`config.mk`:
```
export PLATFORM = ihp-sg13g2
export DESIGN_NAME = stable_sel_mux
export DESIGN_NICKNAME = d
export VERILOG_FILES = /design/src/rtl/stable_sel_mux_pkg.sv /design/src/rtl/sel_qualifier.sv /design/src/rtl/stable_sel_mux.sv
export SDC_FILE = /design/constraint.sdc
export NUM_CORES = 1
export LEC_CHECK = 0
export ABC_AREA = 1
export ABC_CLOCK_PERIOD_IN_PS = 2100
export BUFFER_PORTS_ARGS = -buffer_cell sg13g2_buf_4
export CORE_MARGIN = 35
export CORE_UTILIZATION = 39
export DETAILED_ROUTE_END_ITERATION = 16
export GPL_ROUTABILITY_DRIVEN = 0
export PLACE_DENSITY = 0.77
export SYNTH_ARGS = -nofsm -noshare
export SYNTH_HDL_FRONTEND = slang
export SYNTH_SLANG_ARGS = --single-unit
```
`constraint.sdc`:
```
create_clock -name clk -period 2.1 [get_ports clk]
set_input_delay 0.42 -clock clk [delete_from_list [all_inputs] [get_ports clk]]
set_output_delay 0.42 -clock clk [all_outputs]
set_load 0.02 [all_outputs]
```
`src/rtl/stable_sel_mux_pkg.sv`:
```
// Shared types and sizing helpers for the stable-select multiplexer.
package stable_sel_mux_pkg;

  typedef enum logic {
    IDLE  = 1'b0,
    ARMED = 1'b1
  } state_e;

  // Select width is max(1, clog2(nch)).
  function automatic int sel_width(input int nch);
    return (nch <= 2) ? 1 : $clog2(nch);
  endfunction

  // Counter width wide enough to hold the value `stable` itself.
  function automatic int cnt_width(input int stable);
    return $clog2(stable + 1);
  endfunction

endpackage : stable_sel_mux_pkg

```
`src/rtl/sel_qualifier.sv`:
```
// Select-request qualifier: a channel change commits only after the same
// qualified request has been seen on STABLE consecutive rising edges.
module sel_qualifier
  import stable_sel_mux_pkg::*;
#(
  parameter int NCH    = 4,
  parameter int STABLE = 3
) (
  input  logic                      clk,
  input  logic                      reset,
  input  logic [sel_width(NCH)-1:0] sel_req,
  input  logic                      sel_en1,
  input  logic                      sel_en2,
  output logic [sel_width(NCH)-1:0] sel_cur,
  output logic                      pending
);

  localparam int SELW = sel_width(NCH);
  localparam int CW   = cnt_width(STABLE);

  localparam logic [CW-1:0] CNT_ONE  = CW'(1);
  localparam logic [CW-1:0] CNT_DONE = CW'(STABLE);

  state_e          state_q, state_d;
  logic [SELW-1:0] cand_q, cand_d;
  logic [SELW-1:0] sel_cur_q, sel_cur_d;
  logic [CW-1:0]   cnt_q, cnt_d;
  logic            qualified;

  // Out-of-range requests are indistinguishable from no request.
  assign qualified = sel_en1 & sel_en2 & (int'(sel_req) < NCH);

  // NOTE: every signal driven here gets a default first, so no path can
  // leave it unassigned and infer a latch.
  always_comb begin
    state_d   = state_q;
    cand_d    = cand_q;
    sel_cur_d = sel_cur_q;
    cnt_d     = cnt_q;

    unique case (state_q)
      IDLE: begin
        if (qualified && (sel_req != sel_cur_q)) begin
          cand_d = sel_req;
          if (STABLE == 1) begin
            sel_cur_d = sel_req;
            cnt_d     = '0;
          end else begin
            cnt_d   = CNT_ONE;
            state_d = ARMED;
          end
        end
      end

      ARMED: begin
        if (qualified && (sel_req == cand_q)) begin
          if ((cnt_q + CNT_ONE) == CNT_DONE) begin
            sel_cur_d = cand_q;
            cnt_d     = '0;
            state_d   = IDLE;
          end else begin
            cnt_d = cnt_q + CNT_ONE;
          end
        end else if (qualified && (sel_req != sel_cur_q)) begin
          // A different candidate restarts qualification from one.
          cand_d = sel_req;
          cnt_d  = CNT_ONE;
        end else begin
          cnt_d   = '0;
          state_d = IDLE;
        end
      end

      default: begin
        cnt_d   = '0;
        state_d = IDLE;
      end
    endcase
  end

  // NOTE: sequential state uses non-blocking assignments so every flop
  // samples the pre-edge values computed above, independent of block order.
  always_ff @(posedge clk) begin
    if (reset) begin
      state_q   <= IDLE;
      cand_q    <= '0;
      sel_cur_q <= '0;
      cnt_q     <= '0;
    end else begin
      state_q   <= state_d;
      cand_q    <= cand_d;
      sel_cur_q <= sel_cur_d;
      cnt_q     <= cnt_d;
    end
  end

  assign sel_cur = sel_cur_q;
  assign pending = (state_q == ARMED);

endmodule : sel_qualifier

```
`src/rtl/stable_sel_mux.sv`:
```
// Registered NCH:1 data selector whose select changes only after a
// qualified request has been stable for STABLE cycles.
module stable_sel_mux
  import stable_sel_mux_pkg::*;
#(
  parameter int WIDTH  = 8,
  parameter int NCH    = 4,
  parameter int STABLE = 3
) (
  input  logic                      clk,
  input  logic                      reset,
  input  logic [NCH*WIDTH-1:0]      din,
  input  logic [sel_width(NCH)-1:0] sel_req,
  input  logic                      sel_en1,
  input  logic                      sel_en2,
  input  logic                      hold,
  output logic [WIDTH-1:0]          out,
  output logic [sel_width(NCH)-1:0] sel_cur,
  output logic                      pending
);

  localparam int SELW = sel_width(NCH);

  logic [SELW-1:0]  sel_cur_w;
  logic [WIDTH-1:0] mux_data;
  logic [WIDTH-1:0] out_q, out_d;

  sel_qualifier #(
    .NCH    (NCH),
    .STABLE (STABLE)
  ) u_sel_qualifier (
    .clk     (clk),
    .reset   (reset),
    .sel_req (sel_req),
    .sel_en1 (sel_en1),
    .sel_en2 (sel_en2),
    .sel_cur (sel_cur_w),
    .pending (pending)
  );

  // The mux reads the registered select, so a commit reaches out one edge later.
  always_comb begin
    mux_data = '0;
    for (int k = 0; k < NCH; k++) begin
      if (int'(sel_cur_w) == k) begin
        mux_data = din[k*WIDTH +: WIDTH];
      end
    end
  end

  always_comb begin
    out_d = out_q;
    if (!hold) begin
      out_d = mux_data;
    end
  end

  // NOTE: reset takes priority over hold, so a held output still clears.
  always_ff @(posedge clk) begin
    if (reset) begin
      out_q <= '0;
    end else begin
      out_q <= out_d;
    end
  end

  assign out     = out_q;
  assign sel_cur = sel_cur_w;

endmodule : stable_sel_mux

```
==> metrics, run 1 <==
outcome finished, final reports clean; most frequent cells after synthesis nor2b_1, dfrbpq_1, a21oi_1; Leak 109.1 nW; Die X 136.7 um; WL/cell between 20 and 30 um; fraction of layout cells with a size suffix above 1 0.3196; Root Buffer buf_2; top-count cell post-synth nor2b_1; Clock transition at path regs approximately 40 ps; clock latency on the worst-skew pair between 150 and 200 ps; post-cts sizing count 0; crit-path leading delay family flip-flops; # hold bufs at CTS 0; FMAX around 0.98 GHz; clock sink total 15; chip height between 100 and 150 um; Worst Path Max Fanout 6; pins over their fanout limit 0; initial antenna violation count 0; tap cells 0; RSZ-0062 raised after global routing false; DRT Pass-1 Iters 4; Crit. End Element output pin; Iter 0 DRT Violations 35; post-synth top area share 0.4232; antenna-violating nets left 0; Area after DPL 2538 um2; Worst Skew between 4 and 5 ps; Final Max Slew Viols 0; critical path's largest stage delay 270 ps; minimum clock period around 1000 ps; Worst EP arrival ~600 ps; hold path depth 2; endpoints failing hold 0; post-synth cell types 18; Synth Area per Inst ~14 um2; routed vias/inst 5.216; worst slew pin tran 203.4 ps; Power Dens Cells between 200 and 250 nW/um2; period utilization 0.4855; final WL between 5000 and 6000 um; n_diodes 0; H-Tree Level Count 2; Yosys Warn Count 1; slowest cell on the critical path dfrbpq_1; worst-path cell chain buf_4; largest family of logic cells by synthesized area simple AND/OR/NAND/NOR gates; GR Overflow Total 0; I/O pin count 50; CTS max path bufs 2; via count 1012; vias in the first global route ~1100; Setup CP Type reg -> out; hpwl dp ~4600 um; CP Launch Type flop; WP data required 1680 ps; fillcell total 201; final instance area roughly 2600 um2; synthesized cell area 1736 um2; xor/xnor share of the synthesized area 0.03344; Critical Path Stages 1; Port Buffer Count 49; post-CTS setup repair buffer count 0; CTS buffer count 5; Cells after Synth around 120; Core Rows 16; first-pass GRT wire length around 7400 um; largest cells by area after synthesis dfrbpq_1, nor2b_1, a21oi_1, nor4_1, o21ai_1; sequential cell area fraction in the yosys report 0.4232; worst path buffer plus inverter count 1; Hold Crit Class reg -> reg; Post-synth top flop dfrbpq_1; Max-Cap Viols 0; DR DRC count 0; endpoints failing setup 0; GRT Util Overall 0.03870; post-synthesis compound-gate area fraction 0.1097; core area 4006 um2; TritonCTS clock tree done; largest net degree at the start of global routing 9; cell taking the most area after synthesis dfrbpq_1; Starting Density 0.4334; mux cell area share after synthesis 0; #FFs+latches synth 15; max_slew headroom 0.9189; cells on worst reg2reg path 5; Area Growth Syn to Fin 49.11%; VDD IR-drop max 0.001600 V; final setup TNS 0 ps; Total Nets Final roughly 230; full die area roughly 19000 um2; Simple-Gate Fraction of Synth Area 0.3887
==> registers in the layout, indices dropped and copies added (netlist names) <==
signal                   count
u_sel_qualifier.sel_cur      2
u_sel_qualifier.cand_q       2
u_sel_qualifier.pending      1
u_sel_qualifier.cnt_q        2
out                          8
==> cells by family after synthesis <==
family | Yosys count
other | 1
buffers and inverters | 9
flip-flops | 15
XOR/XNOR | 4
AO/OA/AOI/OAI | 21
AND/OR/NAND/NOR | 74
==> where the power goes <==
part / internal (mW) / switching, mW / total [mW]
clock: 0.0484 / 0.0628 / 0.111
combinational: 0.0673 / 0.0374 / 0.105
sequential: 0.401 / 0.00585 / 0.407
==> path summary, 6_finish.rpt <==
kind / endpoint / slack [ps] / startpoint
setup / recovery: sel_cur[0] / 1080 / u_sel_qualifier.sel_cur[0]$_SDFFE_PP0P_
hold / removal: u_sel_qualifier.cnt_q[1]$_SDFFE_PP0P_ / 330 / u_sel_qualifier.cnt_q[1]$_SDFFE_PP0P_
setup reg to reg: out[1]$_SDFFE_PP0N_ / 1160 / u_sel_qualifier.sel_cur[1]$_SDFFE_PP0P_
hold reg to reg: u_sel_qualifier.cnt_q[1]$_SDFFE_PP0P_ / 330 / u_sel_qualifier.cnt_q[1]$_SDFFE_PP0P_
==> cells in the final DEF, fill, tap and decap left out <==
cell | synthesis | final
inv_1 | 7 | 8
nor2_1 | 10 | 10
nand2b_1 | 4 | 4
nor4_1 | 8 | 8
nand2_1 | 6 | 6
o21ai_1 | 9 | 9
xnor2_1 | 4 | 4
nor3_1 | 1 | 1
nand2_2 | 4 | 4
nand3_1 | 4 | 4
tiehi | 1 | 15
buf_1 | 0 | 3
dfrbpq_1 | 15 | 15
buf_4 | 0 | 49
buf_2 | 1 | 5
nor2b_2 | 2 | 2
a21oi_1 | 12 | 12
nor2_2 | 2 | 2
nor2b_1 | 33 | 33
==> layer usage <==
layer	vias to the layer above	wire (um)	global-route usage
Metal5	-	0	0
Metal4	0	36	0
Metal3	14	3020	0.08154
Metal2	452	2156	0.07162
Metal1	546	-	-
==> cell type report <==
cell class                 instances  area (um2)  area share
inverter                           7       38.10     0.01472
tie                               15       108.9     0.04205
timing repair buffer              52       733.0      0.2831
sequential                        15       734.8      0.2838
clock buffer                       5       45.36     0.01752
multi-input combinational         99       923.5      0.3567
clock inverter                     1       5.443    0.002102
==> per-stage QoR <==
| stage | worst slack (ps) | instances | total power, mW | hold WS, ps | utilization |
|---|---|---|---|---|---|
| final | 1081 | 194 | 0.6229 | 332.0 | 0.6463 |
| after global routing | 1022 | 194 | 0.6491 | 352.2 | 0.6463 |
| after CTS | 1056 | 194 | 0.6271 | 334.5 | 0.6463 |
| after detailed placement | 913.8 | 188 | 0.5168 | 322.4 | 0.6336 |
| after global placement | 964.1 | 188 | 0.5141 | 308.0 | 0.6336 |
| after floorplan | 1120 | 138 | 0.4573 | 287.2 | - |
Power figures use the tool's default switching activity.
==> run 2, diff against run 1 <==
--- a/config.mk
+++ b/config.mk
@@ -6,7 +6,7 @@
 export NUM_CORES = 1
 export LEC_CHECK = 0
 export ABC_AREA = 1
-export ABC_CLOCK_PERIOD_IN_PS = 2100
+export ABC_CLOCK_PERIOD_IN_PS = 980
 export BUFFER_PORTS_ARGS = -buffer_cell sg13g2_buf_4
 export CORE_MARGIN = 35
 export CORE_UTILIZATION = 39
==> constraint.sdc (replaced) <==
create_clock -name clk -period 0.98 [get_ports clk]
set_input_delay 0.196 -clock clk [delete_from_list [all_inputs] [get_ports clk]]
set_output_delay 0.196 -clock clk [all_outputs]
set_load 0.02 [all_outputs]
==> run 2 against run 1 <==
Against the previous run: critical endpoint is now out[6]$_SDFFE_PP0N_; hold slack got worse by 200 ps; sequential power increased by 110%; clock skew increased by 4.3 ps; largest cell class unchanged; via count increased by 0.49%; worst setup slack got worse by 970 ps; wire length increased by 0.38%; design area increased by 1.5%.
==> metrics, run 2 (same netlist as run 1, synthesis figures left out) <==
via count 1017 (+0.49%); CTS max path bufs 2 (unchanged); Final Max Slew Viols 0 (unchanged); Power Dens Cells 512.0 nW/um2 (+110%); Hold Crit Class in -> reg; leading cell type in the layout, fill and taps excluded buf_4; routed vias/inst 5.162 (-1.0%); dpl cells 190 (+1.1%); GRT Util Overall 0.03940 (+0.0007075); Worst Skew 8.728 ps (+4.250 ps); initial antenna violation count 0 (unchanged); Util after Layout 0.6563 (+0.009964); fraction of layout cells with a size suffix above 1 0.3401 (+0.02051); endpoints failing setup 0 (unchanged); VDD IR-drop max 0.003358 V (+110%); Area after DPL 2555 um2 (+0.64%); # hold bufs at CTS 0 (unchanged); Die X 136.7 um (unchanged); slowest cell on the critical path dfrbpq_2; chip height 136.7 um (unchanged); antenna-violating nets left 0 (unchanged); CTS buffer count 5 (unchanged); outcome finished, final reports clean; worst slew pin tran 200.4 ps (-3.031 ps); largest net degree at the start of global routing 9 (unchanged); core area 4006 um2 (unchanged); clock sink total 15 (unchanged); full die area 18690 um2 (unchanged); Max-Cap Viols 0 (unchanged); Hold WS 135.7 ps (-196.2 ps); I/O pin count 50 (unchanged); final WL 5232 um (+0.38%); max_slew headroom 0.9201 (+0.001209); DR DRC count 0 (unchanged); TritonCTS clock tree done; Crit. End Element flop; endpoints failing hold 0 (unchanged); GR Overflow Total 0 (unchanged); Worst EP arrival 930 ps (+330 ps); critical path's largest stage delay 220 ps (-50 ps); final instance area 2629 um2 (+1.5%); n_diodes 0 (unchanged); Iter 0 DRT Violations 29 (-17%); Setup CP Type reg -> reg; FMAX about 1.2 GHz; clock latency on the worst-skew pair 190 ps (about the same); CP Launch Type flop; Core Rows 16 (unchanged); hpwl dp 4588 um (-0.37%); H-Tree Level Count 2 (unchanged); tap cells 0 (unchanged); Total Nets Final 237 (+1.3%); DRT Pass-1 Iters 4 (unchanged); register cell area after layout 740.3 um2 (+0.74%); Port Buffer Count 49 (unchanged); Leak 105.5 nW (-3.3%); worst path buffer plus inverter count 0 (-1); fillcell total 205 (+2.0%); WL/cell 26.56 um (-1.1%); RSZ-0062 raised after global routing false; max reg flops 8 (unchanged); worst-path cell chain nand2_1, nor2b_1, nor4_1, a21oi_1; pins over their fanout limit 0 (unchanged); first-pass GRT wire length 7531 um (+1.7%); WP data required 1040 ps (-640 ps); vias in the first global route 1087 (+3.2%); crit-path leading delay family simple AND/OR/NAND/NOR gates; minimum clock period 868.2 ps; Area Growth Syn to Fin 51.41%; Cell Count, Final, Fillers Out 197 (+1.5%); Multi-input gate area 934.4 um2 (+1.2%); Root Buffer buf_2; period utilization 0.8859; Starting Density 0.4334 (unchanged); Clock transition at path regs 50 ps (about the same); Worst Path Max Fanout 8 (+2); final setup TNS 0 ps (unchanged); leading cell types in the layout, fill and taps excluded buf_4, nor2b_1, tiehi, a21oi_1, dfrbpq_1
-- run 2: what timing repair did --
item,4_1_cts,5_1_grt
endpoints found under the setup margin,0,4
resized for setup,0,4
setup buffers,0,1
-- run 2: final cells by class --
cell class | count | share of cell area
sequential | 15 | 0.2816
tie | 15 | 0.04141
clock inverter | 1 | 0.002070
multi-input combinational | 99 | 0.3554
inverter | 7 | 0.01449
timing repair buffer | 55 | 0.2878
clock buffer | 5 | 0.01725
-- run 2: worst paths after layout --
check,depth (start not counted),slack [ps],endpoint,from
min,2,140,u_sel_qualifier.cnt_q[0]$_SDFFE_PP0P_,reset
max,4,110,out[6]$_SDFFE_PP0N_,u_sel_qualifier.sel_cur[0]$_SDFFE_PP0P_
min reg2reg,2,330,u_sel_qualifier.cand_q[0]$_SDFFE_PP0P_,u_sel_qualifier.cand_q[0]$_SDFFE_PP0P_
max reg2reg,4,110,out[6]$_SDFFE_PP0N_,u_sel_qualifier.sel_cur[0]$_SDFFE_PP0P_
-- run 2: metal layers --
layer | GRT usage | wire length, um
Metal4 | 0 | 36
Metal5 | 0 | 0
Metal2 | 0.06645 | 1990
Metal3 | 0.08814 | 3205
-- run 2: per-stage QoR --
stage / worst slack, ps / power [mW]
finish: 111.8 / 1.346
global route: 26.36 / 1.399
CTS: 43.62 / 1.357
detailed placement: 44.42 / 1.108
global placement: 54.74 / 1.105
floorplan: 161.6 / 0.9800
-- run 2: power by group --
| group | switching [mW] | total, mW | internal, mW |
|---|---|---|---|
| Sequential | 0.0132 | 0.873 | 0.860 |
| Clock | 0.145 | 0.249 | 0.104 |
| Combinational | 0.0784 | 0.224 | 0.146 |
| Total | 0.237 | 1.35 | 1.11 |
==> run 3, diff against run 2 <==
--- a/config.mk
+++ b/config.mk
@@ -12,7 +12,7 @@
 export CORE_UTILIZATION = 39
 export DETAILED_ROUTE_END_ITERATION = 16
 export GPL_ROUTABILITY_DRIVEN = 0
-export PLACE_DENSITY = 0.77
+export PLACE_DENSITY = 0.71
 export SYNTH_ARGS = -nofsm -noshare
 export SYNTH_HDL_FRONTEND = slang
 export SYNTH_SLANG_ARGS = --single-unit
==> run 3 against run 2 <==
Against the previous run: worst setup slack worse by 37 ps; first-iteration DRC count is 76% higher; register-to-register slack worse by 40 ps; combinational power is 2% higher; flip-flop and latch count stayed put; largest cell class unchanged.
==> metrics, run 3 (same netlist as run 1, synthesis figures left out) <==
Combinational Power Share 0.171 (+0.005); initial antenna violation count 0 (unchanged); clock latency on the worst-skew pair 180 ps (about the same); first-pass GRT wire length 7632 um (+1.3%); VDD IR-drop max 0.004007 V (+19%); Clock transition at path regs 50 ps (about the same); HP Start reset; Leak 104.8 nW (-0.69%); dpl ws 31.25 ps (-13.17 ps); Util after Layout 0.6608 (+0.004529); switch share 0.1714 (-0.004396); Port Buffer Count 49 (unchanged); Worst Skew 8.032 ps (-0.6954 ps); via count 1026 (+0.88%); GRT Util Overall 0.03984 (+0.0004354); worst slew pin tran 217.6 ps (+17.26 ps); TritonCTS clock tree done; endpoints failing hold 0 (unchanged); n_diodes 0 (unchanged); final worst setup slack 74.72 ps (-37.10 ps); Metal3 routed WL 2952 um (-7.9%); Max-Cap Viols 0 (unchanged); DR DRC count 0 (unchanged); Core Rows 16 (unchanged); NetSw 229.9 uW (-2.8%); design internal power 1.111 mW (+0.19%); period utilization 0.9238 (+0.03786); # hold bufs at CTS 0 (unchanged); H-Tree Level Count 2 (unchanged); leading cell type in the layout, fill and taps excluded buf_4; Starting Density 0.4334 (unchanged); slowest cell on the critical path dfrbpq_1; Root Buffer buf_2; WL Metal2 2373 um (+19%); Metal4 routed WL 50 um (+39%); routed vias/inst 5.182 (+0.38%); Worst Path Max Fanout 5 (-3); CTS buffer count 5 (unchanged); antenna-violating nets left 0 (unchanged); endpoints failing setup 0 (unchanged); I/O pin count 50 (unchanged); largest net degree at the start of global routing 9 (unchanged); fraction of layout cells with a size suffix above 1 0.3333 (-0.006768); tap cells 0 (unchanged); max_slew headroom 0.9132 (-0.006884); clock sink total 15 (unchanged); leading cell types in the layout, fill and taps excluded buf_4, nor2b_1, dfrbpq_1, tiehi, a21oi_1; Setup CP Type reg -> reg; pins over their fanout limit 0 (unchanged); worst-path cell chain xnor2_1, nand3_1, nor2b_2, nand2b_1, nand2_1, nor2_1; Crit. End Element flop; Worst EP arrival 980 ps (+50 ps); outcome finished, final reports clean; DRT Pass-1 Iters 4 (unchanged); sequential power share 0.650 (about the same); chip height 136.7 um (unchanged); Crit. Startpoint u_sel_qualifier.cand_q[1]$_SDFFE_PP0P_; FMAX 1.105 GHz (-4.1%); vias in the first global route 1096 (+0.83%); Die X 136.7 um (unchanged); Final Max Slew Viols 0 (unchanged); full die area 18690 um2 (unchanged); Power Dens Cells 506.7 nW/um2 (-1.0%); critical path's largest stage delay 220 ps (about the same); CP Launch Type flop; max reg flops 8 (unchanged); Iter 0 DRT Violations 51 (+76%); core area 4006 um2 (unchanged); WP data required 1050 ps (about the same); CTS max path bufs 2 (unchanged); Hold Crit Class in -> reg; WL/cell 27.15 um (+2.2%); minimum clock period 905.3 ps (+37.10 ps); hpwl dp 4668 um (+1.7%); GR Overflow Total 0 (unchanged); Clk pwr share 0.179 (-0.006); Area Growth Syn to Fin 52.46%; final WL 5376 um (+2.8%); Reg-to-Reg Start u_sel_qualifier.cand_q[1]$_SDFFE_PP0P_; Total Nets Final 238 (+0.42%)
[run 3: changes by cell type in the layout (fill, tap and decap cells not counted)]
cell	before	now
dfrbpq_2	3	0
nand2b_2	0	1
nor4_2	1	2
buf_1	5	6
nand2b_1	4	3
dfrbpq_1	12	15
nor4_1	7	6
[run 3: final cells by class]
| cell class | count | area (um2) |
|---|---|---|
| inverter | 7 | 38.10 |
| multi-input combinational | 99 | 950.7 |
| clock inverter | 1 | 5.443 |
| fill | 203 | 1359 |
| clock buffer | 5 | 45.36 |
| timing repair buffer | 56 | 763.9 |
| tie | 15 | 108.9 |
| sequential | 15 | 734.8 |
[run 3: through the flow]
step	setup TNS [ps]	hold slack (ps)	cell area [um2]	instances	total power, mW
floorplan	0	248.7	1838	138	0.9800
global placement	0	315.1	2555	190	1.103
detailed placement	0	326.7	2555	190	1.108
CTS	0	153.5	2605	196	1.345
global route	-23.67	140.1	2647	198	1.394
finish	0	160.9	2647	198	1.341
[run 3: power groups by stage]
stage	Sequential, mW	Combinational, mW	Clock (mW)
5_1_grt	0.873	0.247	0.274
3_3_place_gp	0.883	0.221	0
2_1_floorplan	0.893	0.0873	0
3_5_place_dp	0.884	0.224	0
4_1_cts	0.872	0.225	0.248
6_report	0.872	0.229	0.240
[run 3: path summary, 6_finish.rpt]
path | end | slack, ps | cells past startpoint
worst max-delay path | u_sel_qualifier.sel_cur[1]$_SDFFE_PP0P_ | 70 | 6
worst min-delay path | u_sel_qualifier.cnt_q[0]$_SDFFE_PP0P_ | 160 | 2
worst max register to register | u_sel_qualifier.sel_cur[1]$_SDFFE_PP0P_ | 70 | 6
worst min register to register | out[4]$_SDFFE_PP0N_ | 330 | 2
[run 3: worst max-delay path: cells and delay by family, from the launching register on]
family                    cells  cell delay, ps
and+or+nand+nor               5             450
DFF                           1             220
xor gates and xnor gates      1             130
[run 3: routing by layer]
| metal | vias to the layer above | GRT usage | share of wire |
|---|---|---|---|
| Metal5 | - | 0 | 0 |
| Metal4 | 0 | 0.0007384 | 0.0093 |
| Metal3 | 19 | 0.07882 | 0.55 |
| Metal2 | 453 | 0.07950 | 0.44 |
| Metal1 | 554 | - | - |
[run 3: repair_timing]
item,CTS,global route
setup endpoints to repair,0,7
gates resized for setup,0,3
setup buffers,0,2
